This run uses the ASAP7 PDK with modified .lib files. The gates' delay, capacitance and power values were changed, so the results differ from those of the original ASAP7. The other PDK files (.lef, .gds, wire RC) are unchanged.

### src/rtl/reg_arb_pkg.sv
// Shared sizing and requester-index type for the register-file write arbiter.
package reg_arb_pkg;

  localparam int AW   = 4;
  localparam int DW   = 16;
  localparam int NREQ = 2;

  typedef logic [$clog2(NREQ)-1:0] req_idx_t;

  // Index of the set bit in a one-hot grant vector (0 when empty).
  function automatic req_idx_t oh2idx(input logic [NREQ-1:0] oh);
    req_idx_t idx;
    idx = '0;
    for (int i = 0; i < NREQ; i++)
      if (oh[i]) idx = req_idx_t'(i);
    return idx;
  endfunction

endpackage

### src/rtl/rr_arb2.sv
// Two-way round-robin picker: a lone request wins, a tie goes to ptr.
module rr_arb2
  import reg_arb_pkg::*;
(
  input  logic [1:0] req,
  input  req_idx_t   ptr,
  output logic [1:0] gnt
);

  always_comb begin
    gnt = 2'b00;
    case (req)
      2'b01:   gnt = 2'b01;
      2'b10:   gnt = 2'b10;
      2'b11:   gnt = (ptr == req_idx_t'(1)) ? 2'b10 : 2'b01;
      default: gnt = 2'b00;
    endcase
  end

endmodule

### src/rtl/reg_write_arbiter.sv
// Merges ALU-writeback and load-return writes into one register-file write port.
// Optional REGARB_R0_DISCARD_EN: grants targeting register 0 are consumed without a write.
module reg_write_arbiter #(
  parameter int AW = reg_arb_pkg::AW,
  parameter int DW = reg_arb_pkg::DW
) (
  input  logic          clk,
  input  logic          rst,
  input  logic          req0_valid,
  output logic          req0_ready,
  input  logic [AW-1:0] req0_addr,
  input  logic [DW-1:0] req0_data,
  input  logic          req1_valid,
  output logic          req1_ready,
  input  logic [AW-1:0] req1_addr,
  input  logic [DW-1:0] req1_data,
  output logic          wen,
  output logic [AW-1:0] wadr,
  output logic [DW-1:0] wdata,
  output logic [1:0]    pending
);
  import reg_arb_pkg::*;

  logic [NREQ-1:0]         vld, rdy, take, full, gnt;
  logic [NREQ-1:0][AW-1:0] in_addr, s_addr;
  logic [NREQ-1:0][DW-1:0] in_data, s_data;
  req_idx_t                ptr, gidx;
  logic                    any_gnt, wr_ok;

  assign vld     = {req1_valid, req0_valid};
  assign in_addr = {req1_addr, req0_addr};
  assign in_data = {req1_data, req0_data};

  rr_arb2 u_arb (
    .req (full),
    .ptr (ptr),
    .gnt (gnt)
  );

  assign any_gnt = |gnt;
  assign gidx    = oh2idx(gnt);

  // A granted slot drains this edge, so it can take a new request at the same time.
  assign rdy  = rst ? '0 : (~full | gnt);
  assign take = vld & rdy;

  assign req0_ready = rdy[0];
  assign req1_ready = rdy[1];
  assign pending    = full;

`ifdef REGARB_R0_DISCARD_EN
  assign wr_ok = any_gnt && (s_addr[gidx] != '0);
`else
  assign wr_ok = any_gnt;
`endif

  always_ff @(posedge clk) begin
    if (rst) begin
      full <= '0;
    end else begin
      for (int i = 0; i < NREQ; i++) begin
        if (take[i]) begin
          full[i]   <= 1'b1;
          s_addr[i] <= in_addr[i];
          s_data[i] <= in_data[i];
        end else if (gnt[i]) begin
          full[i] <= 1'b0;
        end
      end
    end
  end

  // Pointer favours whichever requester was not just served.
  always_ff @(posedge clk) begin
    if (rst)          ptr <= '0;
    else if (any_gnt) ptr <= ~gidx;
  end

  always_ff @(posedge clk) begin
    if (rst) begin
      wen   <= 1'b0;
      wadr  <= '0;
      wdata <= '0;
    end else begin
      wen <= wr_ok;
      if (wr_ok) begin
        wadr  <= s_addr[gidx];
        wdata <= s_data[gidx];
      end
    end
  end

endmodule

### config.mk
export PLATFORM = asap7
export DESIGN_NAME = reg_write_arbiter
export DESIGN_NICKNAME = d
export VERILOG_FILES = /design/src/rtl/reg_arb_pkg.sv /design/src/rtl/rr_arb2.sv /design/src/rtl/reg_write_arbiter.sv
export SDC_FILE = /design/constraint.sdc
export NUM_CORES = 1
export LEC_CHECK = 0
export BUFFER_PORTS_ARGS = -buffer_cell BUFx2_ASAP7_75t_R
export CAP_MARGIN = 10
export CORE_ASPECT_RATIO = 0.6
export CORE_MARGIN = 0.75
export CORE_UTILIZATION = 45
export CORNER = TC
export CTS_CLUSTER_DIAMETER = 10
export DETAILED_ROUTE_END_ITERATION = 8
export PLACE_DENSITY = 0.77
export REMOVE_ABC_BUFFERS = 1
export SLEW_MARGIN = 40
export SYNTH_ARGS = -nofsm -noshare
export SYNTH_HDL_FRONTEND = slang
export SYNTH_HIERARCHICAL = 1
export SYNTH_MINIMUM_KEEP_SIZE = 0
export SYNTH_SLANG_ARGS = --single-unit
export TC_NLDM_LIB_FILES = /design/modified/asap7sc7p5t_AO_RVT_TT_nldm_211120.lib /design/modified/asap7sc7p5t_INVBUF_RVT_TT_nldm_220122.lib /design/modified/asap7sc7p5t_OA_RVT_TT_nldm_211120.lib /design/modified/asap7sc7p5t_SIMPLE_RVT_TT_nldm_211120.lib /design/modified/asap7sc7p5t_SEQ_RVT_TT_nldm_220123.lib
### constraint.sdc
# times in ps, capacitances in fF
create_clock -name clk -period 570 [get_ports clk]
set_input_delay 114 -clock clk [delete_from_list [all_inputs] [get_ports clk]]
set_output_delay 114 -clock clk [all_outputs]
set_load 1 [all_outputs]
### asap7_excerpts/config.mk
# Excerpt of asap7/config.mk
# A value set with ?= is a default, which the design's own settings replace.
export DONT_USE_CELLS          = *x1p*_ASAP7* *xp*_ASAP7*
export DONT_USE_CELLS          += SDF* ICG*
export IO_PLACER_H             ?= M4
export IO_PLACER_V             ?= M5
export MIN_ROUTING_LAYER       ?= M2
export MIN_CLK_ROUTING_LAYER   ?= M4
export MAX_ROUTING_LAYER       ?= M7
### asap7_excerpts/tech.lef
# Excerpt of asap7/lef/asap7_tech_1x_201209.lef
LAYER M1
  TYPE ROUTING ;
  DIRECTION VERTICAL ;
  PITCH 0.036 ;
  WIDTH 0.018 ;
END M1
LAYER M2
  TYPE ROUTING ;
  DIRECTION HORIZONTAL ;
  WIDTH 0.018 ;
  PITCH 0.045 0.036 ;
END M2
LAYER M3
  TYPE ROUTING ;
  DIRECTION VERTICAL ;
  PITCH 0.036 ;
  WIDTH 0.018 ;
END M3
LAYER M4
  TYPE ROUTING ;
  DIRECTION HORIZONTAL ;
  PITCH 0.048 ;
  WIDTH 0.024 ;
END M4
LAYER M5
  TYPE ROUTING ;
  DIRECTION VERTICAL ;
  PITCH 0.048 ;
  WIDTH 0.024 ;
END M5
LAYER M6
  TYPE ROUTING ;
  DIRECTION HORIZONTAL ;
  PITCH 0.064 ;
  WIDTH 0.032 ;
END M6
LAYER M7
  TYPE ROUTING ;
  DIRECTION VERTICAL ;
  PITCH 0.064 ;
  WIDTH 0.032 ;
  TYPE ROUTING ;
  DIRECTION VERTICAL ;
END M7
# Excerpt of asap7/lef/asap7sc7p5t_28_R_1x_220121a.lef
SITE asap7sc7p5t
  CLASS CORE ;
  SIZE 0.054 BY 0.270 ;
END asap7sc7p5t
### asap7_excerpts/setRC.tcl
# Excerpt of asap7/setRC.tcl
# Resistance in kohm and capacitance in fF, per um of wire. Final timing uses extracted values instead.
set_layer_rc -layer M2 -resistance 4.62311E-02 -capacitance 1.84542E-01
set_layer_rc -layer M3 -resistance 3.63251E-02 -capacitance 1.53955E-01
set_layer_rc -layer M4 -resistance 2.03083E-02 -capacitance 1.89434E-01
set_layer_rc -layer M5 -resistance 1.93005E-02 -capacitance 1.71593E-01
set_layer_rc -layer M6 -resistance 1.18619E-02 -capacitance 1.76146E-01
set_layer_rc -layer M7 -resistance 1.25311E-02 -capacitance 1.47030E-01
set_wire_rc -signal -resistance 3.23151E-02 -capacitance 1.73323E-01
set_wire_rc -clock -resistance 5.13971E-02 -capacitance 1.44549E-01
### asap7_excerpts/modified/cells.lib
/* Modified .lib (not the original ASAP7 values) */
/* Excerpt of the modified library that the flow read. Cells: for some kinds of gate, the type with
   the most instances after synthesis. Some cells of the worst setup path after layout are included.
   Some of that path's arcs have their delay table, with only the index points near the path's slews
   and loads. Of an arc's conditions, only those that set its delay on the path are kept. Further
   tables are examples, with their first few index points only. Units and nominal conditions, the
   same in each file, are given once. Other cells, attributes and tables are omitted. */
/* /design/modified/asap7sc7p5t_AO_RVT_TT_nldm_211120.lib (modified) */
library (asap7sc7p5t_AO_RVT_TT_nldm_211120) {
  delay_model : table_lookup;
  capacitive_load_unit (1,ff);
  leakage_power_unit : "1pW";
  time_unit : "1ps";
  voltage_unit : "1V";
  nom_voltage : 0.7;
  lu_table_template (delay_template_7x7_x1) {
    variable_1 : input_net_transition;
    variable_2 : total_output_net_capacitance;
  }
  power_lut_template (power_template_7x7_x1) {
    variable_1 : input_transition_time;
    variable_2 : total_output_net_capacitance;
  }
  cell (AO21x2_ASAP7_75t_R) {
    area : 0.10206;
    leakage_power () {
      value : 420.473;
    }
    pin (Y) {
      direction : output;
      function : "(A1 * A2) + (B)";
      max_capacitance : 92.16;
      internal_power () {
        related_pin : "B";
        when : "(!A1 * !A2)";
        rise_power (power_template_7x7_x1) {
          index_1 ("5, 10, 20");
          index_2 ("1.44, 2.88, 5.76");
          values ( \
            "0.158857, 0.166765, 0.173847", \
            "0.155469, 0.163007, 0.170421", \
            "0.149864, 0.154974, 0.161531" \
          );
        }
      }
    }
    pin (A1) {
      direction : input;
      capacitance : 0.684297;
      rise_capacitance : 0.684297;
      fall_capacitance : 0.674982;
    }
    pin (A2) {
      direction : input;
      capacitance : 0.703314;
      rise_capacitance : 0.703314;
      fall_capacitance : 0.70282;
    }
    pin (B) {
      direction : input;
      capacitance : 0.704109;
      rise_capacitance : 0.695203;
      fall_capacitance : 0.704109;
    }
  }
  cell (AOI21x1_ASAP7_75t_R) {
    area : 0.11664;
    pin (Y) {
      direction : output;
      function : "(!A1 * !B) + (!A2 * !B)";
      max_capacitance : 23.04;
      timing () {
        related_pin : "B";
        timing_sense : negative_unate;
        timing_type : combinational;
        when : "(A1 * !A2)";
        cell_rise (delay_template_7x7_x1) {
          index_1 ("10, 20");
          index_2 ("5.76, 11.52");
          values ( \
            "48.0723, 82.0175", \
            "52.9275, 86.9625" \
          );
        }
      }
    }
    pin (A1) {
      direction : input;
      capacitance : 1.3684;
      rise_capacitance : 1.35156;
      fall_capacitance : 1.3684;
    }
    pin (A2) {
      direction : input;
      capacitance : 1.18485;
      rise_capacitance : 1.18485;
      fall_capacitance : 1.18383;
    }
    pin (B) {
      direction : input;
      capacitance : 1.39528;
      rise_capacitance : 1.39528;
      fall_capacitance : 1.39285;
    }
  }
}
/* /design/modified/asap7sc7p5t_INVBUF_RVT_TT_nldm_220122.lib (modified) */
library (asap7sc7p5t_INVBUF_RVT_TT_nldm_211120) {
  lu_table_template (delay_template_7x7_x1) {
    variable_1 : input_net_transition;
    variable_2 : total_output_net_capacitance;
  }
  cell (BUFx2_ASAP7_75t_R) {
    area : 0.0729;
    leakage_power () {
      value : 156.89;
    }
    pin (Y) {
      direction : output;
      function : "A";
      max_capacitance : 92.16;
      timing () {
        related_pin : "A";
        timing_sense : positive_unate;
        timing_type : combinational;
        cell_rise (delay_template_7x7_x1) {
          index_1 ("5, 10, 20");
          index_2 ("1.44, 2.88");
          values ( \
            "17.8247, 21.3145", \
            "19.6957, 23.1122", \
            "23.096, 26.5356" \
          );
        }
      }
    }
    pin (A) {
      direction : input;
      capacitance : 0.715934;
      rise_capacitance : 0.715934;
      fall_capacitance : 0.715868;
    }
  }
  cell (INVx1_ASAP7_75t_R) {
    area : 0.04374;
    leakage_power () {
      value : 99.2481;
    }
    pin (Y) {
      direction : output;
      function : "!A";
      max_capacitance : 46.08;
      timing () {
        related_pin : "A";
        timing_sense : negative_unate;
        timing_type : combinational;
        cell_rise (delay_template_7x7_x1) {
          index_1 ("40, 80");
          index_2 ("1.44, 2.88");
          values ( \
            "24.2174, 33.0362", \
            "32.9043, 45.3266" \
          );
        }
      }
    }
    pin (A) {
      direction : input;
      capacitance : 0.669522;
      rise_capacitance : 0.669522;
      fall_capacitance : 0.669219;
    }
  }
}
/* /design/modified/asap7sc7p5t_OA_RVT_TT_nldm_211120.lib (modified) */
library (asap7sc7p5t_OA_RVT_TT_nldm_211120) {
  lu_table_template (delay_template_7x7_x1) {
    variable_1 : input_net_transition;
    variable_2 : total_output_net_capacitance;
  }
  cell (OAI21x1_ASAP7_75t_R) {
    area : 0.11664;
    leakage_power () {
      value : 229.739;
    }
    pin (Y) {
      direction : output;
      function : "(!A1 * !A2) + (!B)";
      max_capacitance : 46.08;
      timing () {
        related_pin : "A1";
        timing_sense : negative_unate;
        timing_type : combinational;
        cell_rise (delay_template_7x7_x1) {
          index_1 ("5, 10");
          index_2 ("0.72, 1.44, 2.88");
          values ( \
            "14.5676, 18.5858, 26.5605", \
            "16.7065, 20.7651, 28.7901" \
          );
        }
      }
    }
    pin (A1) {
      direction : input;
      capacitance : 1.47949;
      rise_capacitance : 1.47949;
      fall_capacitance : 1.45908;
    }
    pin (A2) {
      direction : input;
      capacitance : 1.26682;
      rise_capacitance : 1.26682;
      fall_capacitance : 1.26672;
    }
    pin (B) {
      direction : input;
      capacitance : 1.66342;
      rise_capacitance : 1.66057;
      fall_capacitance : 1.66342;
    }
  }
}
/* /design/modified/asap7sc7p5t_SIMPLE_RVT_TT_nldm_211120.lib (modified) */
library (asap7sc7p5t_SIMPLE_RVT_TT_nldm_211120) {
  lu_table_template (delay_template_7x7_x1) {
    variable_1 : input_net_transition;
    variable_2 : total_output_net_capacitance;
  }
  power_lut_template (power_template_7x7_x1) {
    variable_1 : input_transition_time;
    variable_2 : total_output_net_capacitance;
  }
  cell (AND2x2_ASAP7_75t_R) {
    area : 0.08748;
    pin (Y) {
      direction : output;
      function : "(A * B)";
      max_capacitance : 92.16;
      timing () {
        related_pin : "B";
        timing_sense : positive_unate;
        timing_type : combinational;
        cell_rise (delay_template_7x7_x1) {
          index_1 ("40, 80");
          index_2 ("1.44, 2.88, 5.76");
          values ( \
            "43.1947, 48.6208, 58.0358", \
            "53.1694, 58.6546, 68.1417" \
          );
        }
      }
    }
    pin (A) {
      direction : input;
      capacitance : 0.521992;
      rise_capacitance : 0.521992;
      fall_capacitance : 0.507711;
    }
    pin (B) {
      direction : input;
      capacitance : 0.568428;
      rise_capacitance : 0.568107;
      fall_capacitance : 0.568428;
    }
  }
  cell (AND4x1_ASAP7_75t_R) {
    area : 0.10206;
    leakage_power () {
      value : 202.681;
    }
    pin (Y) {
      direction : output;
      function : "(A * B * C * D)";
      max_capacitance : 46.08;
      internal_power () {
        related_pin : "D";
        rise_power (power_template_7x7_x1) {
          index_1 ("5, 10");
          index_2 ("0.72, 1.44, 2.88");
          values ( \
            "0.0659886, 0.068325, 0.0713777", \
            "0.0639037, 0.0661749, 0.0691766" \
          );
        }
      }
    }
    pin (A) {
      direction : input;
      capacitance : 0.64219;
      rise_capacitance : 0.64094;
      fall_capacitance : 0.64219;
    }
    pin (B) {
      direction : input;
      capacitance : 0.596723;
      rise_capacitance : 0.596723;
      fall_capacitance : 0.584463;
    }
    pin (C) {
      direction : input;
      capacitance : 0.593248;
      rise_capacitance : 0.593248;
      fall_capacitance : 0.578977;
    }
    pin (D) {
      direction : input;
      capacitance : 0.613201;
      rise_capacitance : 0.613201;
      fall_capacitance : 0.599186;
    }
  }
  cell (NOR2x2_ASAP7_75t_R) {
    area : 0.1458;
    leakage_power () {
      value : 241.265;
    }
    pin (Y) {
      direction : output;
      function : "(!A * !B)";
      max_capacitance : 92.16;
      timing () {
        related_pin : "A";
        timing_sense : negative_unate;
        timing_type : combinational;
        cell_rise (delay_template_7x7_x1) {
          index_1 ("5, 10");
          index_2 ("1.44, 2.88, 5.76");
          values ( \
            "14.7026, 19.2119, 28.0837", \
            "17.0538, 21.5923, 30.5085" \
          );
        }
      }
    }
    pin (A) {
      direction : input;
      capacitance : 1.96941;
      rise_capacitance : 1.89989;
      fall_capacitance : 1.96941;
    }
    pin (B) {
      direction : input;
      capacitance : 2.09185;
      rise_capacitance : 2.09185;
      fall_capacitance : 2.08439;
    }
  }
  cell (OR2x6_ASAP7_75t_R) {
    area : 0.17496;
    pin (Y) {
      direction : output;
      function : "(A) + (B)";
      max_capacitance : 184.32;
      timing () {
        related_pin : "B";
        timing_sense : positive_unate;
        timing_type : combinational;
        cell_rise (delay_template_7x7_x1) {
          index_1 ("160, 320");
          index_2 ("11.52, 23.04");
          values ( \
            "80.7737, 91.7373", \
            "103.879, 115.339" \
          );
        }
      }
    }
    pin (A) {
      direction : input;
      capacitance : 1.4133;
      rise_capacitance : 1.4133;
      fall_capacitance : 1.41243;
    }
    pin (B) {
      direction : input;
      capacitance : 1.39406;
      rise_capacitance : 1.3633;
      fall_capacitance : 1.39406;
    }
  }
  cell (OR3x1_ASAP7_75t_R) {
    area : 0.08748;
    leakage_power () {
      value : 148.18;
    }
    pin (Y) {
      direction : output;
      function : "(A) + (B) + (C)";
      max_capacitance : 46.08;
    }
    pin (A) {
      direction : input;
      capacitance : 0.822198;
      rise_capacitance : 0.822198;
      fall_capacitance : 0.819283;
    }
    pin (B) {
      direction : input;
      capacitance : 0.768756;
      rise_capacitance : 0.753023;
      fall_capacitance : 0.768756;
    }
    pin (C) {
      direction : input;
      capacitance : 0.769154;
      rise_capacitance : 0.751952;
      fall_capacitance : 0.769154;
    }
  }
}
/* /design/modified/asap7sc7p5t_SEQ_RVT_TT_nldm_220123.lib (modified) */
library (asap7sc7p5t_SEQ_RVT_TT_nldm_220123) {
  lu_table_template (delay_template_7x7) {
    variable_1 : input_net_transition;
    variable_2 : total_output_net_capacitance;
  }
  power_lut_template (passive_power_template_7x1) {
    variable_1 : input_transition_time;
  }
  cell (DFFHQNx1_ASAP7_75t_R) {
    area : 0.2916;
    leakage_power () {
      value : 323.929;
    }
    pin (QN) {
      direction : output;
      function : "IQN";
      max_capacitance : 46.08;
      timing () {
        related_pin : "CLK";
        timing_sense : non_unate;
        timing_type : rising_edge;
        cell_fall (delay_template_7x7) {
          index_1 ("10, 20, 40");
          index_2 ("2.88, 5.76");
          values ( \
            "63.7173, 76.7653", \
            "67.152, 80.2033", \
            "73.0612, 86.1147" \
          );
        }
      }
    }
    pin (CLK) {
      direction : input;
      capacitance : 0.465241;
      rise_capacitance : 0.464978;
      fall_capacitance : 0.465241;
      internal_power () {
        when : "(!D * !QN)";
        fall_power (passive_power_template_7x1) {
          index_1 ("5, 10, 20");
          values ( \
            "0.430378, 0.427804, 0.423379" \
          );
        }
      }
    }
    pin (D) {
      direction : input;
      capacitance : 0.547646;
      rise_capacitance : 0.547646;
      fall_capacitance : 0.544592;
    }
    ff (IQN,IQNN) {
      clocked_on : "CLK";
      next_state : "!D";
    }
  }
}
(results with the modified .lib)
======== Use of the excerpt's cells after synthesis ========
instances and area
  cell             number  area of all instances (µm²)
  INVx1            68      2.974
  DFFHQNx1         64      18.662
  AND4x1           40      4.082
  AO21x2           40      4.082
  AND2x2           22      1.925
  OR3x1            22      1.925
  OAI21x1          20      2.333
  BUFx2            18      1.312
  AOI21x1          2       0.233
  OR2x6            1       0.175
  NOR2x2           1       0.146
  other types (8)  37      3.368
  all cells        335     41.218

======== Cell delays on the worst setup path of the routed design ========
Extracted parasitics: loads include the wires, and delays are computed at the effective capacitance, not at the whole load.
start of the path
  kind .................................... register to output
  clock arrival at the launching flip-flop .. 66.8 ps
arcs
  cell      arc        edge in and out  wire delay to the input (ps)  input slew (ps)  output load (fF)  arc delay (ps)  output arrival (ps)
  DFFHQNx1  CLK -> QN  rise -> fall     0.0                           21.3             4.30              73.9            140.7
  INVx1     A -> Y     fall -> rise     0.2                           48.1             2.20              31.0            171.9
  INVx2     A -> Y     rise -> fall     0.2                           36.9             2.34              17.4            189.5
  AOI21x1   B -> Y     fall -> rise     0.1                           19.6             11.29             84.7            274.3
  OR2x6     B -> Y     rise -> rise     0.7                           163.3            15.66             84.1            359.0
  AND2x2    B -> Y     rise -> rise     2.2                           44.8             0.73              41.7            402.9
  BUFx2     A -> Y     rise -> rise     0.0                           16.1             1.10              20.9            423.8
at the end point
  data arrival time ....................... 423.9 ps
  data required time ...................... 456.0 ps
  slack ................................... 32.1 ps

(results with the modified .lib)
==> run summary <==
DIE AREA -> 123.5 um^2
Seq/Total Area, Yosys -> 45.28%
RSZ-0062 raised after global routing -> false
M4 routed WL -> 90 um
Detail Route Antenna Nets -> 0
Status -> finished clean
Worst EP arrival -> 424 ps
Initial Utilization -> 45.92%
Layout cell share with drive strength beyond 1 -> 40.99%
CTS resizes -> 0
Die H -> 8.913 um
Pwr Density -> 6365 nW/um^2
Syn avg cell area -> 0.1230 um^2
Setup crit end kind -> output pin
Fill cells -> 523
Max-cap check violation count -> 0
Drt total wl -> 797 um
H-tree Lvls -> 3
Clock Latency Late Sink -> 67 ps
Synthesis-to-layout area growth -> 17.51%
R2r worst-path depth -> 8
Vias in the first global route -> 2995
Total I/O pin count -> 69
Logic pwr share -> 24.8%
Ant diodes -> 0
Worst-path fanout max -> 21
Slew margin rel. -> 48.93%
Fin. max-slew vios -> 0
Finished Cell Area -> 48.43 um^2
DP Cell Count -> 443
Top layer in use -> M5
Final setup skew -> 3.985 ps
Flops & latches, synth -> 64
CTS tree -> done
Via count -> 3011
Worst-path clk slew -> 21 ps
Switching share of power -> 31.83%
Initial DRC Count -> 81
Bufs on Longest Clock Path -> 2
Ys Warns -> 33
F_max -> 1.859 GHz
Worst min-delay path class -> reg -> reg
Gpl congestion -> 0.5199
Area fraction of the dominant cell type after synthesis -> 45.28%
Most common cell after layout, fill and taps aside -> INVx1
Largest net degree at the start of global routing -> 25
Critical Path Source Type -> flop
Final Critical Period -> 537.9 ps
Hold-fix buffers, CTS -> 0
M3 Wirelength -> 350 um
Row count -> 27
Switching pwr -> 0.09812 mW
First-pass iteration count of the detailed router -> 3
Synth top area cells -> DFFHQNx1, AND4x1, AO21x2, INVx1, OAI21x1
Pint -> 0.2101 mW
Total power -> 0.3083 mW
Setup Fix Bufs, Post-CTS -> 0
First-pass GRT wire length -> 1308 um
Synth Instances -> 335
Non-filler cells, final -> 459
DRC -> 0
Root buffer cell -> BUFx4
Gr usage total -> 8.433%
Area of the multi-input gates -> 17.32 um^2
Area post-placement -> 46.85 um^2
Post-synth top area cell -> DFFHQNx1
WL/cell -> 1.736 um
Commonest cells after routing, fill and taps aside -> INVx1, BUFx2, DFFHQNx1
Worst hold stages -> 1
Die X -> 13.86 um
Flip-flop and latch area -> 18.66 um^2
Input/output buffers -> 68
Worst VDD drop -> 1.630 mV
Yosys cell types -> 19
Path type of the worst setup path -> reg -> out
Clock Power Share -> 31.7%
Worst EP required -> 456 ps
DPL Wire Length -> 598.1 um
Actual slew at the worst max-slew pin -> 163.4 ps
Endpoints failing hold -> 0
Period utilization -> 94.37%
Mapped cell area -> 41.22 um^2
Setup TNS -> 0 ps
Clk sink count -> 64
NumNets Final -> 444
Seq pwr share -> 43.5%
Final-report setup violation count -> 0
Routed vias/inst -> 6.560
Core box area -> 89.75 um^2
Leak -> 68.61 nW
WL M2 -> 329 um
GRT overflow -> 0
CTS Buf Count -> 9
## per-layer routing
metal  global-route usage, %  vias to the layer above
M7                         0                        -
M6                         0                        0
M5                     2.510                        0
M4                     4.381                       40
M3                     15.54                      204
M2                     18.80                     1537
M1                         -                     1230
## power groups by stage
stage | registers [mW] | logic [mW] | clock network (mW)
2_1_floorplan | 0.136 | 0.0539 | 0
3_3_place_gp | 0.138 | 0.0732 | 0
5_1_grt | 0.135 | 0.0808 | 0.104
6_report | 0.134 | 0.0765 | 0.0976
3_5_place_dp | 0.138 | 0.0763 | 0
4_1_cts | 0.134 | 0.0768 | 0.0984
## kinds of logic after synthesis
group / after synthesis / share of synthesized area (%)
buffers and inverters: 96 / 12.70
and+or+nand+nor: 89 / 20.66
DFF: 64 / 45.28
AOI/OAI and AO/OA: 86 / 21.37
## state kept, by name (all words and copies together) (netlist names)
signal and cells:
wen 1, s_addr 8, wdata 16, wadr 4, ptr 1, s_data 32, pending 2
## stage by stage
step,setup WS (ps),utilization (%),hold WS (ps)
detailed placement,108.3,52.19,71.31
finish,32.08,53.96,69.75
CTS,32.32,53.96,70.78
global placement,102.6,51.09,66.07
global route,13.07,53.96,73.58
floorplan,89.74,-,64.60
## Yosys cell counts
master / instances
OR2x6: 1
AO21x1: 20
AND2x2: 22
NOR2x1: 1
INVx1: 68
OR3x1: 22
AO21x2: 40
OA21x2: 4
BUFx6f: 2
OR2x2: 2
DFFHQNx1: 64
OAI21x1: 20
AND4x1: 40
AOI21x1: 2
BUFx3: 6
INVx2: 1
BUFx2: 18
INVx3: 1
NOR2x2: 1
## critical path: stages (launching register included)
cell,delay (ps)
DFFHQNx1,74
INVx1,31
INVx2,17
AOI21x1,85
OR2x6,84
AND2x2,42
BUFx2,21
## area by class of cell
cell class | count | share of cell area (%)
Sequential cell | 64 | 38.53
Multi-Input combinational cell | 175 | 35.76
Timing Repair Buffer | 80 | 12.76
Inverter | 70 | 6.412
Tap cell | 54 | 3.251
Clock buffer | 14 | 3.101
Clock inverter | 2 | 0.1806
## worst paths after layout
kind,from,end,slack [ps]
max,pending[0],req0_ready,32
min,ptr,ptr,70
max reg2reg,pending[0],s_addr[3],136
min reg2reg,ptr,ptr,70
Note: power is estimated with default switching activity, not from simulation.
